[config.mk]
export PLATFORM = asap7
export DESIGN_NAME = mem_access_unit
export DESIGN_NICKNAME = d
export VERILOG_FILES = /design/src/rtl/mem_access_unit.sv
export SDC_FILE = /design/constraint.sdc
export NUM_CORES = 1
export LEC_CHECK = 0
export BUFFER_PORTS_ARGS = -buffer_cell BUFx2_ASAP7_75t_R
export CORE_UTILIZATION = 40
export CORNER = TC
export DETAILED_ROUTE_END_ITERATION = 8
export PLACE_DENSITY = 0.75
export SLEW_MARGIN = 20
export SYNTH_ARGS = -nofsm -noshare
export SYNTH_HDL_FRONTEND = slang
export SYNTH_SLANG_ARGS = --single-unit
export TNS_END_PERCENT = 30
[constraint.sdc]
# times in ps, capacitances in fF
create_clock -name clk -period 385 [get_ports clk]
set_input_delay 0 -clock clk [delete_from_list [all_inputs] [get_ports clk]]
set_output_delay 0 -clock clk [all_outputs]
set_load 5 [all_outputs]
[src/rtl/mem_access_unit.sv]
// Load/store unit between the MEM stage and a single-outstanding bus.
// Handles alignment rejection, byte-lane steering, load extension and bus timeout.
module mem_access_unit #(
  parameter int TIMEOUT = 255
) (
  input  logic        clk,
  input  logic        reset,
  input  logic        mem_read,
  input  logic        mem_write,
  input  logic [2:0]  funct3,
  input  logic [31:0] addr,
  input  logic [31:0] store_data,
  output logic [31:0] load_data,
  output logic        stall,
  output logic        misalign,
  output logic        timeout_err,
  output logic        bus_req,
  output logic        bus_we,
  output logic [31:0] bus_addr,
  output logic [3:0]  bus_wstrb,
  output logic [31:0] bus_wdata,
  input  logic        bus_ready,
  input  logic [31:0] bus_rdata
);

  typedef enum logic [1:0] {
    S_IDLE = 2'd0,
    S_BUSY = 2'd1,
    S_DONE = 2'd2
  } state_t;

  localparam logic [7:0] TIMEOUT_LAST = 8'(TIMEOUT - 1);

  state_t      r_state;
  state_t      w_next;
  logic [31:0] r_addr;
  logic [31:0] r_store_data;
  logic [2:0]  r_funct3;
  logic        r_we;
  logic [7:0]  r_cnt;
  logic        r_timeout_err;
  logic        w_idle_req;
  logic        w_aligned;
  logic        w_accept;

  // Sizes: funct3[1:0] 00 byte, 01 half, anything else behaves as word.
  function automatic logic is_aligned(input logic [2:0] f, input logic [1:0] a);
    case (f[1:0])
      2'b00:   return 1'b1;
      2'b01:   return ~a[0];
      default: return (a == 2'b00);
    endcase
  endfunction

  function automatic logic [3:0] lane_strobe(input logic [2:0] f, input logic [1:0] a);
    case (f[1:0])
      2'b00:   return 4'b0001 << a;
      2'b01:   return a[1] ? 4'b1100 : 4'b0011;
      default: return 4'b1111;
    endcase
  endfunction

  function automatic logic [31:0] lane_wdata(input logic [2:0] f, input logic [31:0] d);
    case (f[1:0])
      2'b00:   return {4{d[7:0]}};
      2'b01:   return {2{d[15:0]}};
      default: return d;
    endcase
  endfunction

  function automatic logic [31:0] extract_load(input logic [2:0] f, input logic [1:0] a,
                                               input logic [31:0] d);
    logic [31:0] sh;
    sh = d >> {a, 3'b000};
    case (f)
      3'b000:  return {{24{sh[7]}}, sh[7:0]};
      3'b001:  return {{16{sh[15]}}, sh[15:0]};
      3'b100:  return {24'h000000, sh[7:0]};
      3'b101:  return {16'h0000, sh[15:0]};
      default: return d;
    endcase
  endfunction

  // Requests are only honoured in IDLE and never while reset is held.
  assign w_idle_req = (r_state == S_IDLE) & (mem_read | mem_write) & ~reset;
  assign w_aligned  = is_aligned(funct3, addr[1:0]);
  assign w_accept   = w_idle_req & w_aligned;

  assign stall       = w_accept | (r_state == S_BUSY);
  assign misalign    = w_idle_req & ~w_aligned;
  assign timeout_err = r_timeout_err;
  assign bus_req     = (r_state == S_BUSY);
  assign bus_we      = bus_req & r_we;
  assign bus_addr    = {r_addr[31:2], 2'b00};
  assign bus_wstrb   = bus_we ? lane_strobe(r_funct3, r_addr[1:0]) : 4'b0000;
  assign bus_wdata   = lane_wdata(r_funct3, r_store_data);

  // Next-state logic; bus_ready wins over a coincident timeout.
  always_comb begin
    w_next = r_state;
    case (r_state)
      S_IDLE: begin
        if (w_accept) w_next = S_BUSY;
        else          w_next = S_IDLE;
      end
      S_BUSY: begin
        if (bus_ready)                  w_next = S_DONE;
        else if (r_cnt == TIMEOUT_LAST) w_next = S_DONE;
        else                            w_next = S_BUSY;
      end
      S_DONE:  w_next = S_IDLE;
      default: w_next = S_IDLE;
    endcase
  end

  // State register.
  always_ff @(posedge clk or posedge reset) begin
    if (reset) r_state <= S_IDLE;
    else       r_state <= w_next;
  end

  // Latched request, wait counter, load result and timeout pulse.
  always_ff @(posedge clk or posedge reset) begin
    if (reset) begin
      r_addr        <= 32'h0000_0000;
      r_store_data  <= 32'h0000_0000;
      r_funct3      <= 3'b000;
      r_we          <= 1'b0;
      r_cnt         <= 8'h00;
      r_timeout_err <= 1'b0;
      load_data     <= 32'h0000_0000;
    end else begin
      r_timeout_err <= 1'b0;
      case (r_state)
        S_IDLE: begin
          if (w_accept) begin
            r_addr       <= addr;
            r_store_data <= store_data;
            r_funct3     <= funct3;
            r_we         <= mem_write;
            r_cnt        <= 8'h00;
          end
        end
        S_BUSY: begin
          if (bus_ready) begin
            if (!r_we) load_data <= extract_load(r_funct3, r_addr[1:0], bus_rdata);
          end else if (r_cnt == TIMEOUT_LAST) begin
            r_timeout_err <= 1'b1;
            load_data     <= 32'h0000_0000;
          end else begin
            r_cnt <= r_cnt + 8'h01;
          end
        end
        default: begin
        end
      endcase
    end
  end

endmodule

# ---- Word level (Yosys, flattened, before mapping)
# Index checks and enable logic that the tools add are counted.
dict set report op_classes {
  reduce_logical 10
  bitwise 10
  shifts 2
  n_mux 20
  addsub 1
  n_eq_ne 11
}
# operator count
set op_table {}
lappend op_table {{one-hot mux 32 bit (4 select lines)} 1}
lappend op_table {{2-to-1 mux 32 bit} 3}
lappend op_table {{one-hot mux 32 bit (2 select lines)} 1}
lappend op_table {{right shift 32 x 5 -> 16 bit} 1}
lappend op_table {{2-to-1 mux 8 bit} 3}
lappend op_table {{one-hot mux 8 bit (2 select lines)} 1}
lappend op_table {{adder 8 x 1 -> 8 bit, second input constant} 1}
lappend op_table {{== test 8 bit, second input constant} 1}
lappend op_table {{logical NOT 2 bit} 4}
lappend op_table {{2-to-1 mux 4 bit} 2}
lappend op_table {{inequality test 2 bit, second input constant} 4}
lappend op_table {{one-hot mux 4 bit (2 select lines)} 1}
lappend op_table {{== test 2 x 1 -> 1 bit, second input constant} 3}
lappend op_table {{== test 3 bit, second input constant} 2}
lappend op_table {{AND 1 bit} 5}
lappend op_table {{2-to-1 mux 1 bit} 4}
lappend op_table {{2-to-1 mux 2 bit} 2}
lappend op_table {{one-hot mux 2 bit (2 select lines)} 1}
lappend op_table {{AND reduction 4 bit} 1}
lappend op_table {{nonzero test 2 bit} 2}
lappend op_table {{left shift 1 x 2 -> 4 bit, first input constant} 1}
lappend op_table {{== test 3 x 1 -> 1 bit, second input constant} 1}
lappend op_table {{logical NOT 3 bit} 1}
lappend op_table {{inverter 1 bit} 3}
lappend op_table {{other kinds (4)} 5}
dict set report totals {
  out_inout_bits 105
  register_bits 111
  word_cells 62
}

# ---- Longest topological paths before layout
# Gate-level depths: netlist of run 1.
dict set report logic_depth {
  depth_word 6
  mapped_depth 7
  depth_no_buf 5
}

# ---- Worst setup path after synthesis of run 1
# Ideal clock, no wire load.
dict set report synth_timing {
  path_kind {register to register}
  from {register r_cnt[3]}
  to {register load_data[0]}
  setup_time_ps 8.5
  t_required_ps 376.5
  period_less_slack_ps 278.7
  setup_slack_ps 106.3
  t_arrival_ps 270.1
  path_stages_with_launch 7
  path_cell_list {DFFASRHQNx1 -> OR5x1 -> OR4x1 -> NOR2x2 -> NOR2x2 -> BUFx4f -> AO22x2}
}
dict set report synth_between {
  elab_chain_cells 3
}
# element line
set synth_rtl {}
lappend synth_rtl {{from (decl)} 40} ;# logic [7:0] r_cnt;
lappend synth_rtl {{from (signal assigned)} 151} ;# r_cnt <= r_cnt + 8'h01;
lappend synth_rtl {{== test 8 bit} 147} ;# end else if (r_cnt == TIMEOUT_LAST) begin
lappend synth_rtl {{nonzero test 2 bit (no source line)} --}
lappend synth_rtl {{AND reduction 3 bit (no source line)} --}
lappend synth_rtl {{to (signal assigned)} 146} ;# if (!r_we) load_data <= extract_load(r_funct3, r_addr[1:0], bus_rdata);
lappend synth_rtl {{to (decl)} 13} ;# output logic [31:0] load_data,
# No other way between the ends.
# A chain may end at the register's enable or synchronous reset.

# ---- Worst setup path after layout of run 1
dict set report layout_timing {
  from {register r_state[0]}
  to {output stall}
}
dict set report layout_between {
  elab_chain_cells 5
  elab_cells_between_ends 6
}
# element line
set layout_rtl {}
lappend layout_rtl {{from (decl)} 34} ;# state_t r_state;
lappend layout_rtl {{from (signal assigned)} 119} ;# else r_state <= w_next;
lappend layout_rtl {{logical NOT 2 bit} 85} ;# assign w_idle_req = (r_state == S_IDLE) & (mem_read | mem_write) & ~reset;
lappend layout_rtl {{AND 1 bit (2 in series)} 85}
lappend layout_rtl {{AND 1 bit} 87} ;# assign w_accept = w_idle_req & w_aligned;
lappend layout_rtl {{bitwise OR 1 bit (*)} 89} ;# assign stall = w_accept | (r_state == S_BUSY);
lappend layout_rtl {{to (decl)} 14} ;# output logic stall,
# Every way passes the cells marked *; elsewhere a longest branch is shown, timed or not.

==> results of run 1 <==
[flip-flops by register name, indices dropped and copies added (netlist names)]
signal,count
load_data,32
r_funct3,3
r_addr,32
r_we,1
r_cnt,8
r_state,2
timeout_err,1
r_store_data,32
[metal layers]
metal / vias to the layer above / track usage [%] / wire length (um) / part of all wire, %
M7: - / 0 / 0 / 0
M6: 0 / 0 / 0 / 0
M5: 0 / 3.066 / 99 / 3.5
M4: 113 / 3.555 / 363 / 13
M3: 742 / 19.85 / 1461 / 52
M2: 4681 / 22.11 / 884 / 31
M1: 3268 / - / - / -
[power groups by stage]
stage,logic (uW),registers (uW),clock network (uW)
floorplan,711,555,0
global placement,862,571,0
detailed placement,869,571,0
CTS,958,562,183
global route,1060,572,195
finish,1020,566,184
[worst paths after layout]
path | from | end | cells past startpoint
worst max-delay path | r_state[0] | stall | 6
worst min-delay path | reset | r_addr[17] | 6
worst max register to register | r_state[0] | r_addr[7] | 7
worst min register to register | load_data[7] | load_data[7] | 1
max in group asynchronous | reset | r_store_data[1] | 6
min in group clk | bus_ready | timeout_err | 5
[cells in the final DEF (no fill, tap or decap), types with 2 or more instances in the layout]
cell | Yosys | layout
INVx5 | 0 | 2
OR4x1 | 4 | 4
NOR2x2 | 2 | 2
OR5x1 | 2 | 2
OR3x1 | 23 | 23
OA21x2 | 87 | 87
AO21x1 | 23 | 22
OAI21x1 | 5 | 5
INVx4 | 0 | 2
BUFx3 | 1 | 10
AOI21x1 | 2 | 2
AO22x2 | 20 | 20
AND3x1 | 8 | 8
DFFASRHQNx1 | 111 | 111
OAI22x1 | 6 | 6
NAND2x1 | 107 | 107
AOI221x1 | 6 | 6
TIEHIx1 | 1 | 111
OA211x2 | 14 | 14
OR2x2 | 4 | 4
INVx1 | 94 | 92
AND2x2 | 32 | 32
NOR2x1 | 4 | 4
AO22x1 | 19 | 19
INVx2 | 1 | 2
OA31x2 | 7 | 7
XOR2x2 | 3 | 3
BUFx6f | 0 | 3
TIELOx1 | 1 | 2
BUFx2 | 78 | 558
BUFx4 | 0 | 9
[worst register-to-register path, stage delays in order (launching register included)]
cell and delay (ps):
DFFASRHQNx1 80, INVx1 18, OR4x1 41, AO21x2 56, BUFx6f 50, NAND2x1 50, OA21x2 26, BUFx2 18
[final cells by class]
class	count	area share [%]
tie cells	113	3.573
flip-flops and latches	111	30.41
repair buffers	571	30.45
inverters	95	3.046
clock inverters	5	0.5058
multi-input cells	382	28.85
well taps	110	2.318
clock buffers	11	0.8431
[through the flow]
stage                     power [uW]  setup slack (ps)  cell area (um2)  utilization (%)
after CTS                       1703             21.18            128.1            57.04
after global placement          1433             79.82            110.9            49.39
after global routing            1825             7.177            138.4            61.62
after detailed placement        1440             74.94            110.9            49.39
final                           1771             25.56            138.4            61.62
after floorplan                 1266             88.56            97.10                -
[cell families (layout without fill, tap and decap cells)]
kind of cell	after synthesis	count (layout)	synth area share [%]
AOI/OAI and AO/OA	190	190	24.39
and+or+nand+nor	189	189	18.35
buffers and inverters	176	682	11.03
DFF	111	111	45.61
xor gates and xnor gates	3	3	0.5216
other	2	113	0.09483
==> metrics.cfg, run 1 <==
[status]
outcome=completed

[power]
switching_power_uw=760.0
ir_drop_mv=4.481
leakage_uw=0.09969
p_comb_share_pct=57.7
power_frac_clock_pct=10.4
internal_power_uw=1011
power_frac_seq_pct=31.9
power_switching_share_pct=42.90
powerDensity_nw_per_um2=12800

[clock_tree]
ctsResizeCount=0
postCtsSetupBuffers=0
hold_buffers=210
tritoncts=built
cts_root_buffer=BUFx4
clkSlewWorstSetupHoldPaths_ps=36
clock_sinks=111
clk_latency_ps=69
htree_num_levels=3
clk_path_buf_depth=2
cts_buffers=9

[synthesis]
syn_avg_cell_area_um2=0.1375
yosysUniqueCellTypes=32
synthTopCellsByCount=DFFASRHQNx1 (111), NAND2x1 (107), INVx1 (94)
yosysTopAreaCellShare_pct=45.61
yosys.cell_count.top_type=DFFASRHQNx1
ys_warn_count=1
synthCells=671
seq_area_frac_synth_pct=45.61
synth-main-ff-cell=DFFASRHQNx1
synth.top_cells.by_area=DFFASRHQNx1 (46%), NAND2x1 (10%), OA21x2 (9.6%)
synth_area_um2=92.25
async_flop_share_pct=100.0
synth-seq-cells=111
synth_top_area_cell=DFFASRHQNx1

[finish]
nNetsFinal=1387
stdcell_count=1398
drive_above_1_share_pct=59.01
area_growth_pct=49.98
final-seq-area_um2=42.08
multiInputGateArea_um2=39.92
antenna_cells=0
num-fill-cells=1046

[placement]
hpwl_mm=1.686
place_inst=1031
gp_congestion=0.5654
port_buffers=206

[grt]
grt-ovfl-total=0
grt_first_pass_wirelength_mm=3.783
grt_pass1_vias=7550
grt_max_degree=72
track_usage_pct=9.897

[setup_path]
critPathRequiredTime_ps=385
cp_cell_sequence=INVx1, OR4x1, AO21x2, BUFx3, OAI21x1, BUFx2
worstSetupEndpointType=output port
worst_setup_path_start_kind=register
crit_arrival_ps=359
rrSetupSlack_ps=37
critPathBufInv=3
path_delay_family=buffers and inverters
critPathSlowestCell=DFFASRHQNx1
critPathMaxStageDelay_ps=80
crit_type=register to output port
critPathMaxFanout=19

[sta]
rsz0062_at_grt=false
worst_slew_pin_slew_ps=196.6
finalSetupViolCount=0
slew_headroom_pct=38.56
hold_viol=0
drv_slew=0
fin_crit_ps=359.4
fmaxAchievable_mhz=2782
clock-skew-final_ps=5.810
final.setup.tns_ps=0
fin_crit_sh_pct=93.36
holdWs_ps=5.643

[drt]
routed_wl_mm=2.809
drc=0
ant_nets=0
vias=8804
wl_per_cell_um=2.009
vias_per_cell=6.298
dr.pass1.iters=3
drt_iter0_drc=198

[floorplan]
dieArea_um2=295.4
fp.dieW_um=17.19
ios=209
rows=55
die_y_um=17.19
initial_utilization_pct=41.08
core_area_um2=224.5

[worst_hold_path]
hold_path.class=primary input to asynchronous set/reset pin

[run]
max_cap_violations=0

(Power assumes the default switching activity.)
==> run 2: changes to the inputs <==
CTS_BUF_LIST = BUFx4_ASAP7_75t_R   (was default)
==> run 2 against run 1 <==
  * Register-to-register slack improved by 4 ps
  * Maximum frequency increased by 0.27%
  * Total power decreased by 0.73%
  * Routed wire length decreased by 4.3%
  * Clock-buffer cell count decreased by 1
  * Die area unchanged
  * Design area decreased by 0.43%
  * Clock skew decreased by 0.83 ps
  * Sequential cell count unchanged
  * Critical path type unchanged
  * Largest cell class is now flip-flops and latches
==> metrics.cfg, run 2 (synthesized netlist as in run 1, its figures left out) <==
[floorplan]
fp.dieW_um=17.19  ; unchanged
core_area_um2=224.5  ; unchanged
die_y_um=17.19  ; unchanged
dieArea_um2=295.4  ; unchanged
ios=209  ; unchanged
initial_utilization_pct=41.08  ; unchanged
rows=55  ; unchanged

[finish]
layout_common_cells=BUFx2 (550), DFFASRHQNx1 (111), TIEHIx1 (111)  ; was BUFx2 (558), DFFASRHQNx1 (111), TIEHIx1 (111)
largestRegisters=load_data x32, r_addr x32, r_store_data x32  ; unchanged
post-route-util_pct=61.35  ; was 61.62%
antenna_cells=0  ; unchanged
layout_commonest_cell=BUFx2  ; unchanged
num-fill-cells=1037  ; was 1046
nNetsFinal=1380  ; was 1387
drive_above_1_share_pct=58.78  ; was 59.01%
area_growth_pct=49.33  ; was 49.98%

[sta]
fmaxAchievable_mhz=2790  ; was 2782 MHz
worst_slew_pin_slew_ps=196.6  ; about the same
final.setup.tns_ps=0  ; unchanged
fin_crit_ps=358.5  ; was 359.4 ps
slew_headroom_pct=38.56  ; about the same
fin_crit_sh_pct=93.11  ; was 93.36%
drv_slew=0  ; unchanged
clock-skew-final_ps=4.982  ; was 5.810 ps
finalSetupViolCount=0  ; unchanged
hold_viol=0  ; unchanged
fin_ws_ps=26.53  ; was 25.56 ps
rsz0062_at_grt=false  ; unchanged

[drt]
ant_nets=0  ; unchanged
drc=0  ; unchanged
vias_per_cell=6.221  ; was 6.298
wl_per_cell_um=1.932  ; was 2.009 um
vias=8653  ; was 8804
drt_iter0_drc=142  ; was 198
routed_wl_mm=2.687  ; was 2.809 mm
dr.pass1.iters=5  ; was 3

[setup_path]
worstSetupEndpointType=output port  ; unchanged
critPathMaxFanout=19  ; unchanged
rrSetupSlack_ps=40  ; was 37 ps
critPathRequiredTime_ps=385  ; about the same
crit_arrival_ps=358  ; was 359 ps
worst_setup_path_start_kind=register  ; unchanged
crit_type=register to output port  ; unchanged

[clock_tree]
postCtsSetupBuffers=0  ; unchanged
cts_buffers=9  ; unchanged
clkSlewWorstSetupHoldPaths_ps=33  ; was 36 ps
clk_latency_ps=68  ; was 69 ps
clk_path_buf_depth=2  ; unchanged
tritoncts=built  ; unchanged
htree_num_levels=3  ; unchanged
clock_sinks=111  ; unchanged
hold_buffers=210  ; unchanged
cts_root_buffer=BUFx4  ; unchanged
ctsResizeCount=0  ; unchanged

[power]
ir_drop_mv=4.750  ; was 4.481 mV
leakage_uw=0.09900  ; was 0.09969 uW
powerDensity_nw_per_um2=12770  ; was 12800 nW/um2

[run]
max_cap_violations=0  ; unchanged

[placement]
gp_congestion=0.5654  ; unchanged
pre_cts_slack_ps=74.94  ; unchanged
hpwl_mm=1.686  ; unchanged
port_buffers=206  ; unchanged

[grt]
grt_first_pass_wirelength_mm=3.771  ; was 3.783 mm
grt_pass1_vias=7545  ; was 7550
grt-ovfl-total=0  ; unchanged
track_usage_pct=9.852  ; was 9.897%
grt_max_degree=72  ; unchanged

[status]
outcome=completed  ; unchanged

[worst_hold_path]
hold_path.class=primary input to register  ; was primary input to asynchronous set/reset pin

run 2: changes by cell type in the layout (fill, tap and decap cells not counted), sizes merged:
cell  delta
BUF      -8
INV      +1
run 2: cell type report:
cell class | count | area, um2 | area share, %
clock buffers | 10 | 1.021 | 0.7409
repair buffers | 564 | 41.61 | 30.21
clock inverters | 6 | 0.7582 | 0.5504
multi-input cells | 382 | 39.92 | 28.98
flip-flops and latches | 111 | 42.08 | 30.55
inverters | 95 | 4.214 | 3.059
tie cells | 113 | 4.943 | 3.588
well taps | 110 | 3.208 | 2.329
run 2: worst max-delay path, cell delays in order (launching register included):
cell	delay, ps
DFFASRHQNx1	80
INVx1	17
OR4x1	41
AO21x2	55
BUFx3	50
OAI21x1	14
BUFx2	30
run 2: report_power, final:
part           switching [uW]  internal (uW)  leakage [uW]
combinational             542            475        0.0774
clock                     121           55.8       0.00185
sequential               91.3            474        0.0198
run 2: path summary, 6_finish.rpt:
| path | startpoint | end | cells after the start |
|---|---|---|---|
| worst min register to register | load_data[7] | load_data[7] | 1 |
| worst max-delay path | r_state[0] | stall | 6 |
| max in group asynchronous | reset | r_store_data[5] | 6 |
| min in group asynchronous | reset | r_addr[17] | 6 |
| worst max register to register | r_state[0] | r_addr[31] | 7 |
| worst min-delay path | funct3[2] | r_funct3[2] | 5 |
run 2: through the flow:
step	instance area (um2)	hold slack, ps	cells	power [uW]
6_report	137.8	1.905	1391	1758
5_1_grt	137.8	-0.6273	1391	1813
4_1_cts	128.0	-36.95	1257	1697
3_5_place_dp	110.9	27.33	1031	1440
3_3_place_gp	110.9	27.16	1031	1433
2_1_floorplan	97.10	10.67	782	1266
run 2: layer usage:
metal | wire (um) | GRT usage (%) | part of all wire [%] | up-vias
M7 | 0 | 0 | 0 | -
M6 | 6 | 0 | 0.22 | 0
M5 | 95 | 2.890 | 3.5 | 2
M4 | 339 | 3.581 | 13 | 119
M3 | 1369 | 19.86 | 51 | 702
M2 | 875 | 22.00 | 33 | 4576
M1 | - | - | - | 3254
